$ cat config.mk
export PLATFORM = ihp-sg13g2
export DESIGN_NAME = bus_arbiter_rr
export DESIGN_NICKNAME = d
export VERILOG_FILES = /design/src/rtl/bus_arbiter_rr.sv
export SDC_FILE = /design/constraint.sdc
export NUM_CORES = 1
export LEC_CHECK = 0
export BUFFER_PORTS_ARGS = -buffer_cell sg13g2_buf_2
export CORE_AREA = 18 18 81 84
export CTS_BUF_LIST = sg13g2_buf_8 sg13g2_buf_16
export CTS_CLUSTER_DIAMETER = 40
export DETAILED_ROUTE_END_ITERATION = 16
export DIE_AREA = 0 0 99 102
export HOLD_SLACK_MARGIN = 0.12
export SLEW_MARGIN = 20
export SYNTH_ARGS = -nofsm -noshare
export SYNTH_HDL_FRONTEND = slang
export SYNTH_SLANG_ARGS = --single-unit
$ cat constraint.sdc
create_clock -name Clock -period 1.5 [get_ports Clock]
set_input_delay 0.225 -clock Clock [delete_from_list [all_inputs] [get_ports Clock]]
set_output_delay 0.225 -clock Clock [all_outputs]
set_load 0.01 [all_outputs]
$ cat src/rtl/bus_arbiter_rr.sv
// Round-robin bus arbiter.
// Shares one datapath bus among NumberOfRequesters sources. It drives a
// registered binary Select for the shared bus mux and a registered one-hot
// Grant back to each requester. Every change of owner passes through one dead
// TURNAROUND cycle. An optional hold limit forcibly ends long grants.
// NumberOfRequesters must be at least 2.
module bus_arbiter_rr #(
  parameter int NumberOfRequesters = 4,
  parameter int MaxHoldCycles      = 8
) (
  input  logic                          Clock,
  input  logic                          Reset,
  input  logic [NumberOfRequesters-1:0] Request,
  output logic [NumberOfRequesters-1:0] Grant,
  output logic [NumberOfRequesters-1:0] Select,
  output logic                          BusValid,
  output logic                          HoldExpired
);

  localparam int N  = NumberOfRequesters;
  // Width of a requester index.
  localparam int PW = (N < 2) ? 1 : $clog2(N);
  // Width of the hold counter. It is large enough to hold MaxHoldCycles.
  localparam int HW = (MaxHoldCycles < 2) ? 1 : $clog2(MaxHoldCycles + 1);

  // The count value at which the owner has held the bus MaxHoldCycles cycles.
  // The counter is 0 in the first grant cycle.
  localparam int              HOLD_LAST_INT = (MaxHoldCycles == 0) ? 0 : MaxHoldCycles - 1;
  localparam logic [HW-1:0]   HOLD_LAST     = HOLD_LAST_INT[HW-1:0];
  localparam logic [PW-1:0]   LAST_IDX      = PW'(N - 1);
  localparam logic            HOLD_LIMITED  = (MaxHoldCycles != 0);

  typedef enum logic [1:0] {
    IDLE       = 2'd0,
    BUSY       = 2'd1,
    TURNAROUND = 2'd2
  } state_t;

  state_t          state;
  logic [PW-1:0]   pointer;
  logic [PW-1:0]   owner;
  logic [HW-1:0]   hold_count;

  logic            win_found;
  logic [PW-1:0]   win_idx;
  logic            owner_req;
  logic            hold_limit_hit;
  logic [PW-1:0]   next_pointer;
  logic [N-1:0]    win_onehot;
  logic [N-1:0]    win_select;

  // Returns the first requesting index. The search starts at ptr and wraps
  // modulo N. The result is {found, index}.
  function automatic logic [PW:0] rr_pick(input logic [N-1:0] req,
                                          input logic [PW-1:0] ptr);
    logic          found;
    logic [PW-1:0] idx;
    logic [PW-1:0] cand;
    found = 1'b0;
    idx   = ptr;
    cand  = ptr;
    for (int k = 0; k < N; k++) begin
      if (!found && req[cand]) begin
        found = 1'b1;
        idx   = cand;
      end else begin
        found = found;
      end
      cand = (cand == LAST_IDX) ? {PW{1'b0}} : cand + PW'(1);
    end
    return {found, idx};
  endfunction

  // Expands an index into a one-hot Grant vector.
  function automatic logic [N-1:0] to_onehot(input logic [PW-1:0] idx);
    logic [N-1:0] v;
    v      = {N{1'b0}};
    v[idx] = 1'b1;
    return v;
  endfunction

  assign {win_found, win_idx} = rr_pick(Request, pointer);
  assign win_onehot           = to_onehot(win_idx);
  assign win_select           = {{(N - PW){1'b0}}, win_idx};
  assign owner_req            = Request[owner];
  assign hold_limit_hit       = HOLD_LIMITED && (hold_count == HOLD_LAST);
  // After a release, the pointer moves just past the leaving owner.
  // This gives that owner the lowest priority in the next round.
  assign next_pointer         = (owner == LAST_IDX) ? {PW{1'b0}} : owner + PW'(1);

  // Arbitration FSM with registered Grant, Select, BusValid and HoldExpired.
  always_ff @(posedge Clock or posedge Reset) begin
    if (Reset) begin
      state       <= IDLE;
      pointer     <= {PW{1'b0}};
      owner       <= {PW{1'b0}};
      hold_count  <= {HW{1'b0}};
      Grant       <= {N{1'b0}};
      Select      <= {N{1'b0}};
      BusValid    <= 1'b0;
      HoldExpired <= 1'b0;
    end else begin
      case (state)
        IDLE: begin
          HoldExpired <= 1'b0;
          if (win_found) begin
            owner      <= win_idx;
            Grant      <= win_onehot;
            Select     <= win_select;
            BusValid   <= 1'b1;
            hold_count <= {HW{1'b0}};
            state      <= BUSY;
          end else begin
            // Select keeps the last owner so the mux output does not glitch.
            state <= IDLE;
          end
        end

        BUSY: begin
          if (!owner_req) begin
            // The owner has finished. Select keeps pointing at it.
            Grant       <= {N{1'b0}};
            BusValid    <= 1'b0;
            HoldExpired <= 1'b0;
            pointer     <= next_pointer;
            state       <= TURNAROUND;
          end else if (hold_limit_hit) begin
            // The owner still wants the bus but has used its full budget.
            Grant       <= {N{1'b0}};
            BusValid    <= 1'b0;
            HoldExpired <= 1'b1;
            pointer     <= next_pointer;
            state       <= TURNAROUND;
          end else begin
            hold_count  <= hold_count + HW'(1);
            HoldExpired <= 1'b0;
          end
        end

        TURNAROUND: begin
          // This is the single dead bus cycle. The next owner is chosen at its exit.
          HoldExpired <= 1'b0;
          if (win_found) begin
            owner      <= win_idx;
            Grant      <= win_onehot;
            Select     <= win_select;
            BusValid   <= 1'b1;
            hold_count <= {HW{1'b0}};
            state      <= BUSY;
          end else begin
            state <= IDLE;
          end
        end

        default: begin
          state       <= IDLE;
          Grant       <= {N{1'b0}};
          BusValid    <= 1'b0;
          HoldExpired <= 1'b0;
        end
      endcase
    end
  end

endmodule

Yosys cells after proc, flatten, opt, wreduce, memory -nomap -nowiden
Cells that the tools add are included.
- flip-flop bits (word level): 16
- latch bits: 0
- RAM bits: 0
- memory bits (read-only): 0
- input bits: 6
- output and inout bits: 10
- memories kept: 0
- add/subtract/negate cells: 5
- multiply operators: 0
- divide/modulo/power cells: 0
- magnitude comparators: 7
- equal/unequal tests: 12
- shifts and indexed selects: 0
- muxes and demuxes: 44
- bitwise logic cells: 0
- reductions and logical operators: 14
- operators with widths (operator ; number):
    4-bit two-way mux ; 6
    2-bit two-way mux ; 11
    2-bit by 3-bit < comparator with 1-bit output, second input constant ; 6
    1-bit two-way mux ; 17
    4-bit one-hot mux with 2 select lines ; 2
    1-bit binary-select mux with 2-bit select ; 5
    2-bit == test, second input constant ; 5
    2-bit by 1-bit adder with 2-bit output, second input constant ; 4
    2-bit AND reduction ; 3
    4-bit by 1-bit adder with 4-bit output, second input constant ; 1
    4-bit by 3-bit == test with 1-bit output, second input constant ; 1
    1-bit logical AND ; 4
    2-bit by 1-bit inequality test with 1-bit output, second input constant ; 2
    2-bit inequality test, second input constant ; 2
    2-bit one-hot mux with 2 select lines ; 1
    4-bit AND reduction ; 1
    1-bit zero test ; 3
    3-bit inequality test, second input constant ; 1
    1-bit demux with 2-bit select ; 1
    2-bit by 1-bit == test with 1-bit output, second input constant ; 1
    2-bit by 1-bit greater-or-equal comparator with 1-bit output, second input constant ; 1
    2-bit zero test ; 1
    1-bit one-hot mux with 2 select lines ; 1
    2-bit nonzero test ; 1
    2-bit OR reduction ; 1

Depth between registers and ports, before layout
Gate-level depths: netlist (run 1).
- depth after elaboration: 18
- gate-level depth with buffers: 5

Worst setup path after synthesis (run 1)
No wires, ideal clock.
- kind: reg-to-reg
- from: register owner[0]
- to: register BusValid
- setup time: 0.118 ns
- data arrival time: 0.898 ns
- data required time: 1.382 ns
- setup slack: 0.484 ns
- cell stages (with the launch flop): 5
- buffers on the path: 0
- clock period less this slack: 1.016 ns
- cells stage by stage: dfrbpq_1 mux4_1 nand2_2 o21ai_1 a21o_1
- longest elaborated chain between the ends: 4
- elaborated cells on any way between the ends: 6
- ends and longest elaborated chain (element ; RTL line ; source):
    start, declared ; 41 ; logic [PW-1:0] owner;
    start signal, assigned ; 96 ; owner <= {PW{1'b0}};
    start signal, assigned ; 107 ; owner <= win_idx;
    start signal, assigned ; 144 ; owner <= win_idx;
    1-bit binary-select mux with 2-bit select (*) ; 85 ; assign owner_req = Request[owner];
    1-bit two-way mux (not written as such) (*) ; 85 ;
    1-bit two-way mux / 3-bit inequality test (equally long branches) ; n/a ;
    1-bit one-hot mux with 2 select lines / 2-bit AND reduction (equally long branches) ; n/a ;
    end signal, assigned ; 100 ; BusValid <= 1'b0;
    end signal, assigned ; 110 ; BusValid <= 1'b1;
    end signal, assigned ; 123 ; BusValid <= 1'b0;
    end, declared ; 16 ; output logic BusValid,
Every way passes the cells marked *; elsewhere a longest branch is shown, timed or not. The select of a mux whose other input is x is not followed.
A chain may end at the register's enable or synchronous reset.

Worst setup path in the final report (run 1)
- from: register owner[0]
- to: register Grant[0]
- longest elaborated chain between the ends: 4
- elaborated cells on any way between the ends: 6
- ends and longest elaborated chain (element ; RTL line ; source):
    1-bit binary-select mux with 2-bit select (*) ; 85 ;
    1-bit two-way mux (not written as such) (*) ; 85 ;
    4-bit two-way mux / 3-bit inequality test (equally long branches) ; n/a ;
    4-bit one-hot mux with 2 select lines / 2-bit AND reduction (equally long branches) ; n/a ;
    end signal, assigned ; 108 ; Grant <= win_onehot;
    end signal, assigned ; 122 ; Grant <= {N{1'b0}};
    end signal, assigned ; 129 ; Grant <= {N{1'b0}};
    end, declared ; 14 ; output logic [NumberOfRequesters-1:0] Grant,
Marks and branches as above.

==> results of run 1 <==
==> layout make-up <==
class,count,share of cell area
sequential,16,0.4586
multi-input combinational,61,0.3546
timing repair buffer,15,0.07749
clock buffer,5,0.06900
inverter,10,0.03185
tie,2,0.008493
==> layer usage <==
metal	routed length (µm)	share of wire	global-route usage
Metal2	1435	0.56	0.1034
Metal5	0	0	0
Metal4	24	0.0094	0
Metal3	1095	0.43	0.06317
==> metrics by stage <==
step | hold slack (ns) | cells | setup WS [ns]
final | 0.2819 | 109 | 0.3496
after global routing | 0.3072 | 109 | 0.2772
after CTS | 0.2849 | 109 | 0.3540
after detailed placement | 0.2781 | 104 | 0.3163
after global placement | 0.2786 | 104 | 0.3544
after floorplan | 0.2802 | 91 | 0.4843
==> how the worst max path moves through the flow <==
stage          startpoint  endpoint  slack (ns)  depth (start not counted)
2_1_floorplan    owner[0]  BusValid        0.48                          4
3_3_place_gp   Request[3]  Grant[2]        0.35                          6
3_5_place_dp   Request[3]  Grant[0]        0.32                          6
4_1_cts          owner[0]  Grant[0]        0.35                          5
5_1_grt          owner[0]  Grant[0]        0.28                          5
6_report         owner[0]  Grant[0]        0.35                          5
==> flip-flops by register name, indices dropped and copies added, names as in the netlist <==
register	flops
state	2
pointer	2
Grant	4
BusValid	1
hold_count	4
owner	2
HoldExpired	1
==> cells in the final DEF (no fill, tap or decap), drive strengths merged <==
master and instances:
nor2b 4, nand2 9, mux4 1, nand3 5, dfrbpq 16, a21oi 3
tielo 2, buf 20, o21ai 15, nor2 4, a22oi 1, inv 10
nand4 2, mux2 1, nand2b 4, a21o 3, xnor2 1, nor3 3
nor4 1, a221oi 1, or2 3
==> worst register-to-register path, delay by kind of cell, from the launching register on <==
family             cells  stage delay (ns)
AOI/OAI and AO/OA      2             0.29
DFF                    1             0.22
muxes                  1             0.28
and+or+nand+nor        2             0.22
==> logic make-up (layout without fill, tap and decap cells) <==
| group | after synthesis | after routing | synth area share |
|---|---|---|---|
| AOI/OAI and AO/OA | 23 | 23 | 0.1547 |
| muxes | 2 | 2 | 0.03960 |
| buffers and inverters | 12 | 30 | 0.04703 |
| DFF | 16 | 16 | 0.5347 |
| other | 1 | 2 | 0.004951 |
| xor gates and xnor gates | 1 | 1 | 0.009901 |
| and+or+nand+nor | 35 | 35 | 0.2092 |
==> power by group through the flow <==
| stage | registers, µW | logic, µW | clock network [µW] |
|---|---|---|---|
| after floorplan | 899 | 293 | 0 |
| after global placement | 908 | 433 | 0 |
| after detailed placement | 914 | 439 | 0 |
| after CTS | 910 | 439 | 367 |
| after global routing | 926 | 488 | 386 |
| final | 907 | 435 | 356 |
==> out/metrics.csv, run 1 <==
stage;metric;value;unit
grt;first-pass GRT wire length;4284;µm
place;Final GP Congestion;0.4798;
routing;Wirelength per Cell;23.44;µm
routing;final wirelength;2555;µm
yosys;Synth warnings;1;
power_and_ir_drop;Peak VDD IR;6.039;mV
yosys;Top FF cell, synth;dfrbpq_1;
sta;max-fanout violation count;0;
sta;Final Hold Fails;0;
routing;number of remaining DRC errors;0;
grt;antenna violations before repair;0;
place;PortBufs;13;
routing;total number of vias;662;
sta;setup TNS;0;ns
worst_setup_path;Worst path max stage delay;0.27;ns
grt;largest net degree at the start of global routing;9;
cells_and_area;P&R area growth vs syn;16.58;%
sta;Least-Margin Pin Slew;0.2976;ns
sta;Clock Skews;0.001061;ns
sta;minimum clock period;1.150;ns
yosys;syn avg cell area;16.29;µm²
outcome;status;finished clean;
power_and_ir_drop;Flop pwr share;0.534;
die;DIE HEIGHT;102;µm
grt;gr usage total;0.04068;
worst_setup_path;Startpoint Class;flip-flop;
power_and_ir_drop;total power;1698;µW
worst_setup_path;critical path fanouts, max;6;
die;die area;10100;µm²
sta;final setup fails;0;
worst_setup_path;worst r2r path cells;5;
clock_network;Clock Latency Late Sink;0.14;ns
power_and_ir_drop;combinational group share of total power;0.256;
power_and_ir_drop;switching portion of total power;0.2590;
power_and_ir_drop;Clk network pwr share;0.210;
clock_network;Setup Fix Bufs, Post-CTS;0;
worst_setup_path;FF-to-FF setup slack;0.35;ns
die;Initial Utilization;0.3656;
sta;Final Max Tran Viols;0;
die;area of the core;4010;µm²
routing;Post-DRT Antenna Nets;0;
worst_setup_path;Worst Setup End Kind;flip-flop;
grt;vias in the first global route;687;
yosys;Seq cells post-synth;16;
cells_and_area;Reg area;783.8;µm²
sta;RSZ-0062 raised after global routing;false;
clock_network;hold_buf cts;0;
grt;gr ovfl total;0;
worst_setup_path;reg2reg start;owner[0];
power_and_ir_drop;Leakage;0.1520;µW
clock_network;CTS tree;done;
place;dpl cell area;1591;µm²
worst_setup_path;CP cell instances;mux4_1 -> nand2_2 -> o21ai_1 -> nand2_1 -> o21ai_1;
cells_and_area;multi-input logic area;606.0;µm²
yosys;area leader, netlist;dfrbpq_1;
clock_network;CTS buffer count;5;
worst_setup_path;RR Endpoint;Grant[0];
yosys;Cell Area, Synth;1466;µm²
power_and_ir_drop;cell area power density;993.3;nW/µm²
flow_run;max capacitance violation total;0;
cells_and_area;Final nets;117;
cells_and_area;diodes inserted;0;
cells_and_area;share of layout cells above drive strength 1;0.1927;
worst_setup_path;CP top delay family;compound AO/OA/AOI/OAI gates;
worst_hold_path;Tightest Hold Check Type;reg2reg;
yosys;sequential area share after synthesis;0.5347;
power_and_ir_drop;NetSw;439.8;µW
cells_and_area;fin area;1709;µm²
clock_network;Max Root-Sink Buffers;2;
worst_hold_path;worst hold stages;2;
power_and_ir_drop;cell internal pwr;1258;µW
clock_network;cts repair resizes;0;
worst_setup_path;CP most frequent cell;o21ai_1;
routing;Vias/cell;6.073;
worst_setup_path;CP Class;reg2reg;
routing;drt first pass iters;4;
clock_network;htree depth;2;
die;Die Width;99;µm
worst_setup_path;Max stage delay cell, worst path;mux4_1;
cells_and_area;# fillers;254;
yosys;most common library cells after synthesis;dfrbpq_1, o21ai_1, inv_1;
clock_network;clk sinks;16;
die;number of core rows;17;
yosys;Yosys cell types;23;
clock_network;Reg clk slew, reported paths;0.02;ns
worst_setup_path;Data arrival, critical path;1.15;ns
sta;period utilization;0.7669;
yosys;most frequent cell after synthesis;dfrbpq_1;
cells_and_area;Core Util, Final;0.4262;
sta;Max Freq;0.8693;GHz
worst_setup_path;crit path buf inv count;0;
die;num tapcells;0;
die;IO Count;16;
worst_hold_path;Worst Hold Launch;Grant[3];
worst_setup_path;WP data required;1.50;ns
routing;drt initial violations;83;
yosys;top cell type's share of synthesized area;0.5347;
worst_hold_path;Worst Hold End;Grant[3];
yosys;synthesized instance count;90;
clock_network;Root Buffer;buf_8;
sta;Slew headroom;0.8813;
yosys;largest cells by area after synthesis;dfrbpq_1, o21ai_1, nand2_1;
place;hpwl dp;1966;µm
No activity file was read; power rests on OpenSTA's default activity.
==> run 2, diff against run 1 <==
clock period = 1.1 ns   (was 1.5 ns; I/O delays follow)
==> run 2 against run 1 <==
Die area did not move; core utilization rose by 1.1 points; largest cell class unchanged; worst hold slack better by 0.0033 ns; final cell count is 4.6% higher; global-route usage decreased by 0.18 points; sequential share of layout area is 1.1 points lower; worst setup slack got worse by 0.27 ns; largest power group unchanged; combinational power increased by 51%.
==> out/metrics.csv, run 2 (synthesized netlist as in run 1, its figures left out) <==
stage;metric;value;unit;change
grt;antenna violations before repair;0;;unchanged
grt;vias in the first global route;690;;+0.44%
grt;largest net degree at the start of global routing;9;;unchanged
die;number of core rows;17;;unchanged
sta;Max Freq;0.9797;GHz;+13%
power_and_ir_drop;cell internal pwr;1753;µW;+39%
routing;Metal4 WL post-DR;50;µm;+110%
power_and_ir_drop;cell area power density;1341;nW/µm²;+35%
clock_network;htree depth;2;;unchanged
sta;Slew headroom;0.9043;;+0.02300
clock_network;Reg clk slew, reported paths;0.02;ns;about the same
routing;Metal3 routed WL;1056;µm;-3.6%
place;PortBufs;13;;unchanged
worst_setup_path;WP data required;1.10;ns;-0.40 ns
cells_and_area;Final nets;122;;+4.3%
power_and_ir_drop;Flop pwr share;0.514;;-0.020
clock_network;Clock Latency Late Sink;0.14;ns;about the same
worst_setup_path;Data arrival, critical path;1.02;ns;-0.13 ns
cells_and_area;commonest cells after routing, fill and taps aside;dfrbpq_1, o21ai_1, buf_2, inv_1, nand2_1;;
die;DIE HEIGHT;102;µm;unchanged
power_and_ir_drop;switching portion of total power;0.2541;;-0.004907
die;IO Count;16;;unchanged
worst_setup_path;worst r2r path cells;4;;-1
sta;period utilization;0.9280;;+0.1610
worst_hold_path;Tightest Hold Check Type;reg2reg;;
worst_setup_path;critical path fanouts, max;6;;unchanged
place;hpwl dp;1887;µm;-4.0%
sta;max-fanout violation count;0;;unchanged
grt;gr usage total;0.03890;;-0.001773
cells_and_area;P&R area growth vs syn;19.55;%;
sta;Final Max Tran Viols;0;;unchanged
clock_network;CTS buffer count;5;;unchanged
die;num tapcells;0;;unchanged
power_and_ir_drop;Leakage;0.1492;µW;-1.8%
die;Initial Utilization;0.3656;;unchanged
cells_and_area;# fillers;250;;-1.6%
routing;wl on Metal2;1347;µm;-6.1%
power_and_ir_drop;total power;2350;µW;+38%
clock_network;Root Buffer;buf_8;;
grt;first-pass GRT wire length;4183;µm;-2.4%
sta;Clock Skews;0.001194;ns;+0.0001326 ns
cells_and_area;biggest regs;Grant: 4 flops, hold_count: 4 flops;;
worst_setup_path;CP Class;reg2reg;;
routing;Post-DRT Antenna Nets;0;;unchanged
place;Final GP Congestion;0.4837;;+0.81%
sta;worst hold slack;0.2852;ns;+0.003335 ns
sta;final setup fails;0;;unchanged
worst_setup_path;Startpoint Class;flip-flop;;
clock_network;clk sinks;16;;unchanged
clock_network;Max Root-Sink Buffers;2;;unchanged
routing;drt initial violations;122;;+47%
power_and_ir_drop;Clk network pwr share;0.206;;-0.004
cells_and_area;most common cell after layout, fill and taps aside;dfrbpq_1;;
routing;Wirelength per Cell;21.54;µm;-8.1%
power_and_ir_drop;combinational group share of total power;0.281;;+0.025
cells_and_area;share of layout cells above drive strength 1;0.1930;;+0.0003219
sta;Least-Margin Pin Slew;0.2399;ns;-0.05767 ns
worst_hold_path;worst hold stages;2;;unchanged
power_and_ir_drop;Peak VDD IR;7.599;mV;+26%
worst_setup_path;Worst Setup End Kind;flip-flop;;
clock_network;CTS tree;done;;
routing;total number of vias;689;;+4.1%
flow_run;max capacitance violation total;0;;unchanged
sta;minimum clock period;1.021;ns;-0.1296 ns
die;die area;10100;µm²;unchanged
die;area of the core;4010;µm²;unchanged
routing;final wirelength;2455;µm;-3.9%
die;Die Width;99;µm;unchanged
grt;gr ovfl total;0;;unchanged
sta;Final Hold Fails;0;;unchanged
routing;Vias/cell;6.044;;-0.49%
cells_and_area;diodes inserted;0;;unchanged
routing;drt first pass iters;4;;unchanged
clock_network;cts repair resizes;0;;unchanged
outcome;status;finished clean;;
routing;number of remaining DRC errors;0;;unchanged
power_and_ir_drop;NetSw;597.3;µW;+36%
[run 2: cell types whose count changed in the layout (fill, tap and decap cells not counted), sizes merged]
cell	delta
buf	+5
[run 2: worst max-delay path, stage by stage (launching register included)]
cell and delay (ns):
dfrbpq_1 0.23, nand2_1 0.11, nor3_1 0.22, o21ai_1 0.20, o21ai_1 0.13
[run 2: worst paths after layout]
kind	end	startpoint	slack [ns]
max	pointer[1]	hold_count[0]	0.08
min in group asynchronous	BusValid	Reset	0.48
min	Grant[2]	Grant[2]	0.29
min reg2reg	Grant[2]	Grant[2]	0.29
max reg2reg	pointer[1]	hold_count[0]	0.08
max in group asynchronous	state[0]	Reset	0.59
[run 2: power groups by stage]
stage	Sequential [µW]	Clock (µW)	Combinational, µW
2_1_floorplan	1230	0	399
3_3_place_gp	1220	0	630
3_5_place_dp	1220	0	642
4_1_cts	1210	494	646
5_1_grt	1240	517	741
6_report	1210	483	659
[run 2: area by class of cell]
class | count | area [µm²] | share of cell area
clock buffer | 5 | 117.9 | 0.06729
tie | 2 | 14.52 | 0.008282
timing repair buffer | 20 | 176.0 | 0.1004
inverter | 10 | 54.43 | 0.03106
sequential | 16 | 783.8 | 0.4472
multi-input combinational | 61 | 606.0 | 0.3458
[run 2: layer usage]
layer | up-vias | share of wire | GRT usage
Metal5 | - | 0 | 0
Metal4 | 0 | 0.020 | 0
Metal3 | 16 | 0.43 | 0.05909
Metal2 | 306 | 0.55 | 0.1006
Metal1 | 367 | - | -
[run 2: metrics by stage]
stage / area, µm² / setup TNS [ns] / setup slack [ns] / util / std cells
2_1_floorplan: 1473 / 0 / 0.08429 / - / 91
3_3_place_gp: 1620 / 0 / 0.04266 / 0.4041 / 108
3_5_place_dp: 1620 / 0 / 0.02766 / 0.4041 / 108
4_1_cts: 1738 / 0 / 0.07293 / 0.4335 / 113
5_1_grt: 1753 / -0.03293 / -0.01808 / 0.4371 / 114
6_report: 1753 / 0 / 0.07924 / 0.4371 / 114
[run 2: repair_timing]
item | CTS | global route
setup buffers | 0 | 1
hold buffers | 0 | 0
setup endpoints to repair | 0 | 7
==> run 3, diff against run 2 <==
==> constraint.sdc (replaced) <==
create_clock -name Clock -period 1.1 [get_ports Clock]
set_input_delay 0.22 -clock Clock [delete_from_list [all_inputs] [get_ports Clock]]
set_output_delay 0.22 -clock Clock [all_outputs]
set_load 0.01 [all_outputs]
==> run 3 against run 2 <==
Global-route usage is 0.094 points higher; worst setup slack better by 0.011 ns; via count grew 3.0%; final cell count increased by 2.6%; routed wire length increased by 4.2%; power rose by 1.4%; largest cell class unchanged.
==> out/metrics.csv, run 3 (synthesized netlist as in run 1, its figures left out) <==
stage;metric;value;unit;change
worst_hold_path;Tightest Hold Check Type;reg2reg;;
sta;minimum clock period;1.010;ns;-0.01054 ns
worst_setup_path;crit path buf inv count;1;;+1
routing;drt initial violations;107;;-12%
sta;Slew headroom;0.8877;;-0.01657
die;DIE HEIGHT;102;µm;unchanged
clock_network;CTS buffer count;5;;unchanged
power_and_ir_drop;Leakage;0.1479;µW;-0.87%
sta;setup TNS;0;ns;unchanged
die;IO Count;16;;unchanged
power_and_ir_drop;cell area power density;1344;nW/µm²;+0.22%
sta;Clock Skews;0.001336;ns;+0.0001421 ns
grt;antenna violations before repair;0;;unchanged
clock_network;Clock Latency Late Sink;0.13;ns;about the same
grt;gr usage total;0.03984;;+0.0009387
clock_network;CTS tree;done;;
worst_setup_path;Startpoint Class;flip-flop;;
sta;Final Hold Fails;0;;unchanged
worst_setup_path;Max stage delay cell, worst path;dfrbpq_1;;
worst_setup_path;CP cell instances;nand2_1 -> a21o_1 -> a221oi_1 -> inv_1 -> o21ai_1;;
clock_network;Max Root-Sink Buffers;2;;unchanged
die;die area;10100;µm²;unchanged
sta;Least-Margin Pin Slew;0.2815;ns;+0.04155 ns
routing;Wirelength per Cell;21.87;µm;+1.6%
routing;Post-DRT Antenna Nets;0;;unchanged
grt;vias in the first global route;705;;+2.2%
power_and_ir_drop;total power;2382;µW;+1.4%
die;area of the core;4010;µm²;unchanged
grt;gr ovfl total;0;;unchanged
cells_and_area;multi-input logic area;606.0;µm²;unchanged
routing;Vias/cell;6.068;;+0.41%
sta;period utilization;0.9184;;-0.009584
cells_and_area;Reg area;783.8;µm²;unchanged
clock_network;Reg clk slew, reported paths;0.02;ns;about the same
place;Final GP Congestion;0.4840;;about the same
flow_run;max capacitance violation total;0;;unchanged
clock_network;Root Buffer;buf_8;;
sta;Max Freq;0.9899;GHz;+1.0%
worst_setup_path;CP Class;reg2reg;;
sta;final setup fails;0;;unchanged
worst_setup_path;WP data required;1.10;ns;about the same
clock_network;clk sinks;16;;unchanged
die;num tapcells;0;;unchanged
grt;first-pass GRT wire length;4284;µm;+2.4%
cells_and_area;Final nets;125;;+2.5%
die;Die Width;99;µm;unchanged
die;number of core rows;17;;unchanged
cells_and_area;# fillers;258;;+3.2%
cells_and_area;P&R area growth vs syn;20.92;%;
cells_and_area;biggest regs;Grant: 4 flops, hold_count: 4 flops;;
grt;largest net degree at the start of global routing;9;;unchanged
worst_setup_path;Data arrival, critical path;1.01;ns;about the same
routing;number of remaining DRC errors;0;;unchanged
worst_setup_path;CP top delay family;compound AO/OA/AOI/OAI gates;;
sta;max-fanout violation count;0;;unchanged
place;Placement Setup Slack;-0.0009310;ns;-0.02859 ns
outcome;status;finished clean;;
cells_and_area;Finished Layout Cells;117;;+2.6%
cells_and_area;share of layout cells above drive strength 1;0.2051;;+0.01215
clock_network;htree depth;2;;unchanged
worst_setup_path;critical path fanouts, max;7;;+1
die;Initial Utilization;0.3656;;unchanged
cells_and_area;commonest cells after routing, fill and taps aside;dfrbpq_1, buf_2, o21ai_1, inv_1, nand2_1;;
power_and_ir_drop;Peak VDD IR;9.529;mV;+25%
sta;Final Max Tran Viols;0;;unchanged
routing;total number of vias;710;;+3.0%
routing;drt first pass iters;4;;unchanged
routing;final wirelength;2559;µm;+4.2%
place;PortBufs;13;;unchanged
worst_setup_path;Worst Setup End Kind;flip-flop;;
place;hpwl dp;2031;µm;+7.7%
cells_and_area;diodes inserted;0;;unchanged
sta;slack of the critical path;0.08978;ns;+0.01054 ns
worst_setup_path;Worst path max stage delay;0.25;ns;+0.02 ns
place;Placed Cells;110;;+1.9%
clock_network;cts repair resizes;0;;unchanged
run 3: cell count changes in the layout (fill, tap and decap cells not counted), sizes merged:
cell,delta
buf,+3
run 3: power breakdown:
group	switching, µW	internal (µW)	total (µW)
registers	115	1100	1220
clock network	148	333	481
logic	353	331	684
run 3: routing by layer:
layer | wire, µm | track usage | share of wire | up-vias
Metal5 | 0 | 0 | 0 | -
Metal4 | 105 | 0.0004701 | 0.041 | 0
Metal3 | 1091 | 0.05834 | 0.43 | 24
Metal2 | 1361 | 0.1053 | 0.53 | 310
Metal1 | - | - | - | 376
run 3: path summary, 6_finish.rpt:
kind	cells after the start	end	slack (ns)	start
setup / recovery	5	Grant[1]	0.09	pointer[1]
hold / removal	2	Grant[0]	0.29	Grant[0]
setup reg to reg	5	Grant[1]	0.09	pointer[1]
hold reg to reg	2	Grant[0]	0.29	Grant[0]
max in group asynchronous	3	pointer[0]	0.47	Reset
min in group asynchronous	2	hold_count[1]	0.33	Reset
run 3: layout make-up:
type / instances / share of cell area
multi-input cells: 61 / 0.3419
inverters: 10 / 0.03071
tie cells: 2 / 0.008188
flip-flops and latches: 16 / 0.4422
repair buffers: 23 / 0.1105
clock buffers: 5 / 0.06653
run 3: metrics by stage:
stage | util | area (µm²) | hold WS, ns
floorplan | - | 1473 | 0.2802
global placement | 0.4086 | 1638 | 0.2801
detailed placement | 0.4086 | 1638 | 0.2861
CTS | 0.4380 | 1756 | 0.2942
global route | 0.4421 | 1773 | 0.3049
finish | 0.4421 | 1773 | 0.2865
run 3: timing repair:
item / 4_1_cts / 5_1_grt
hold buffers: 0 / 0
setup buffers: 0 / 2
setup endpoints to repair: 0 / 2
run 3: worst min-delay path: cells and delay by family, from the launching register on:
family	cells	cell delay (ns)
flops	1	0.17
compound gates	1	0.04
simple gates	1	0.04
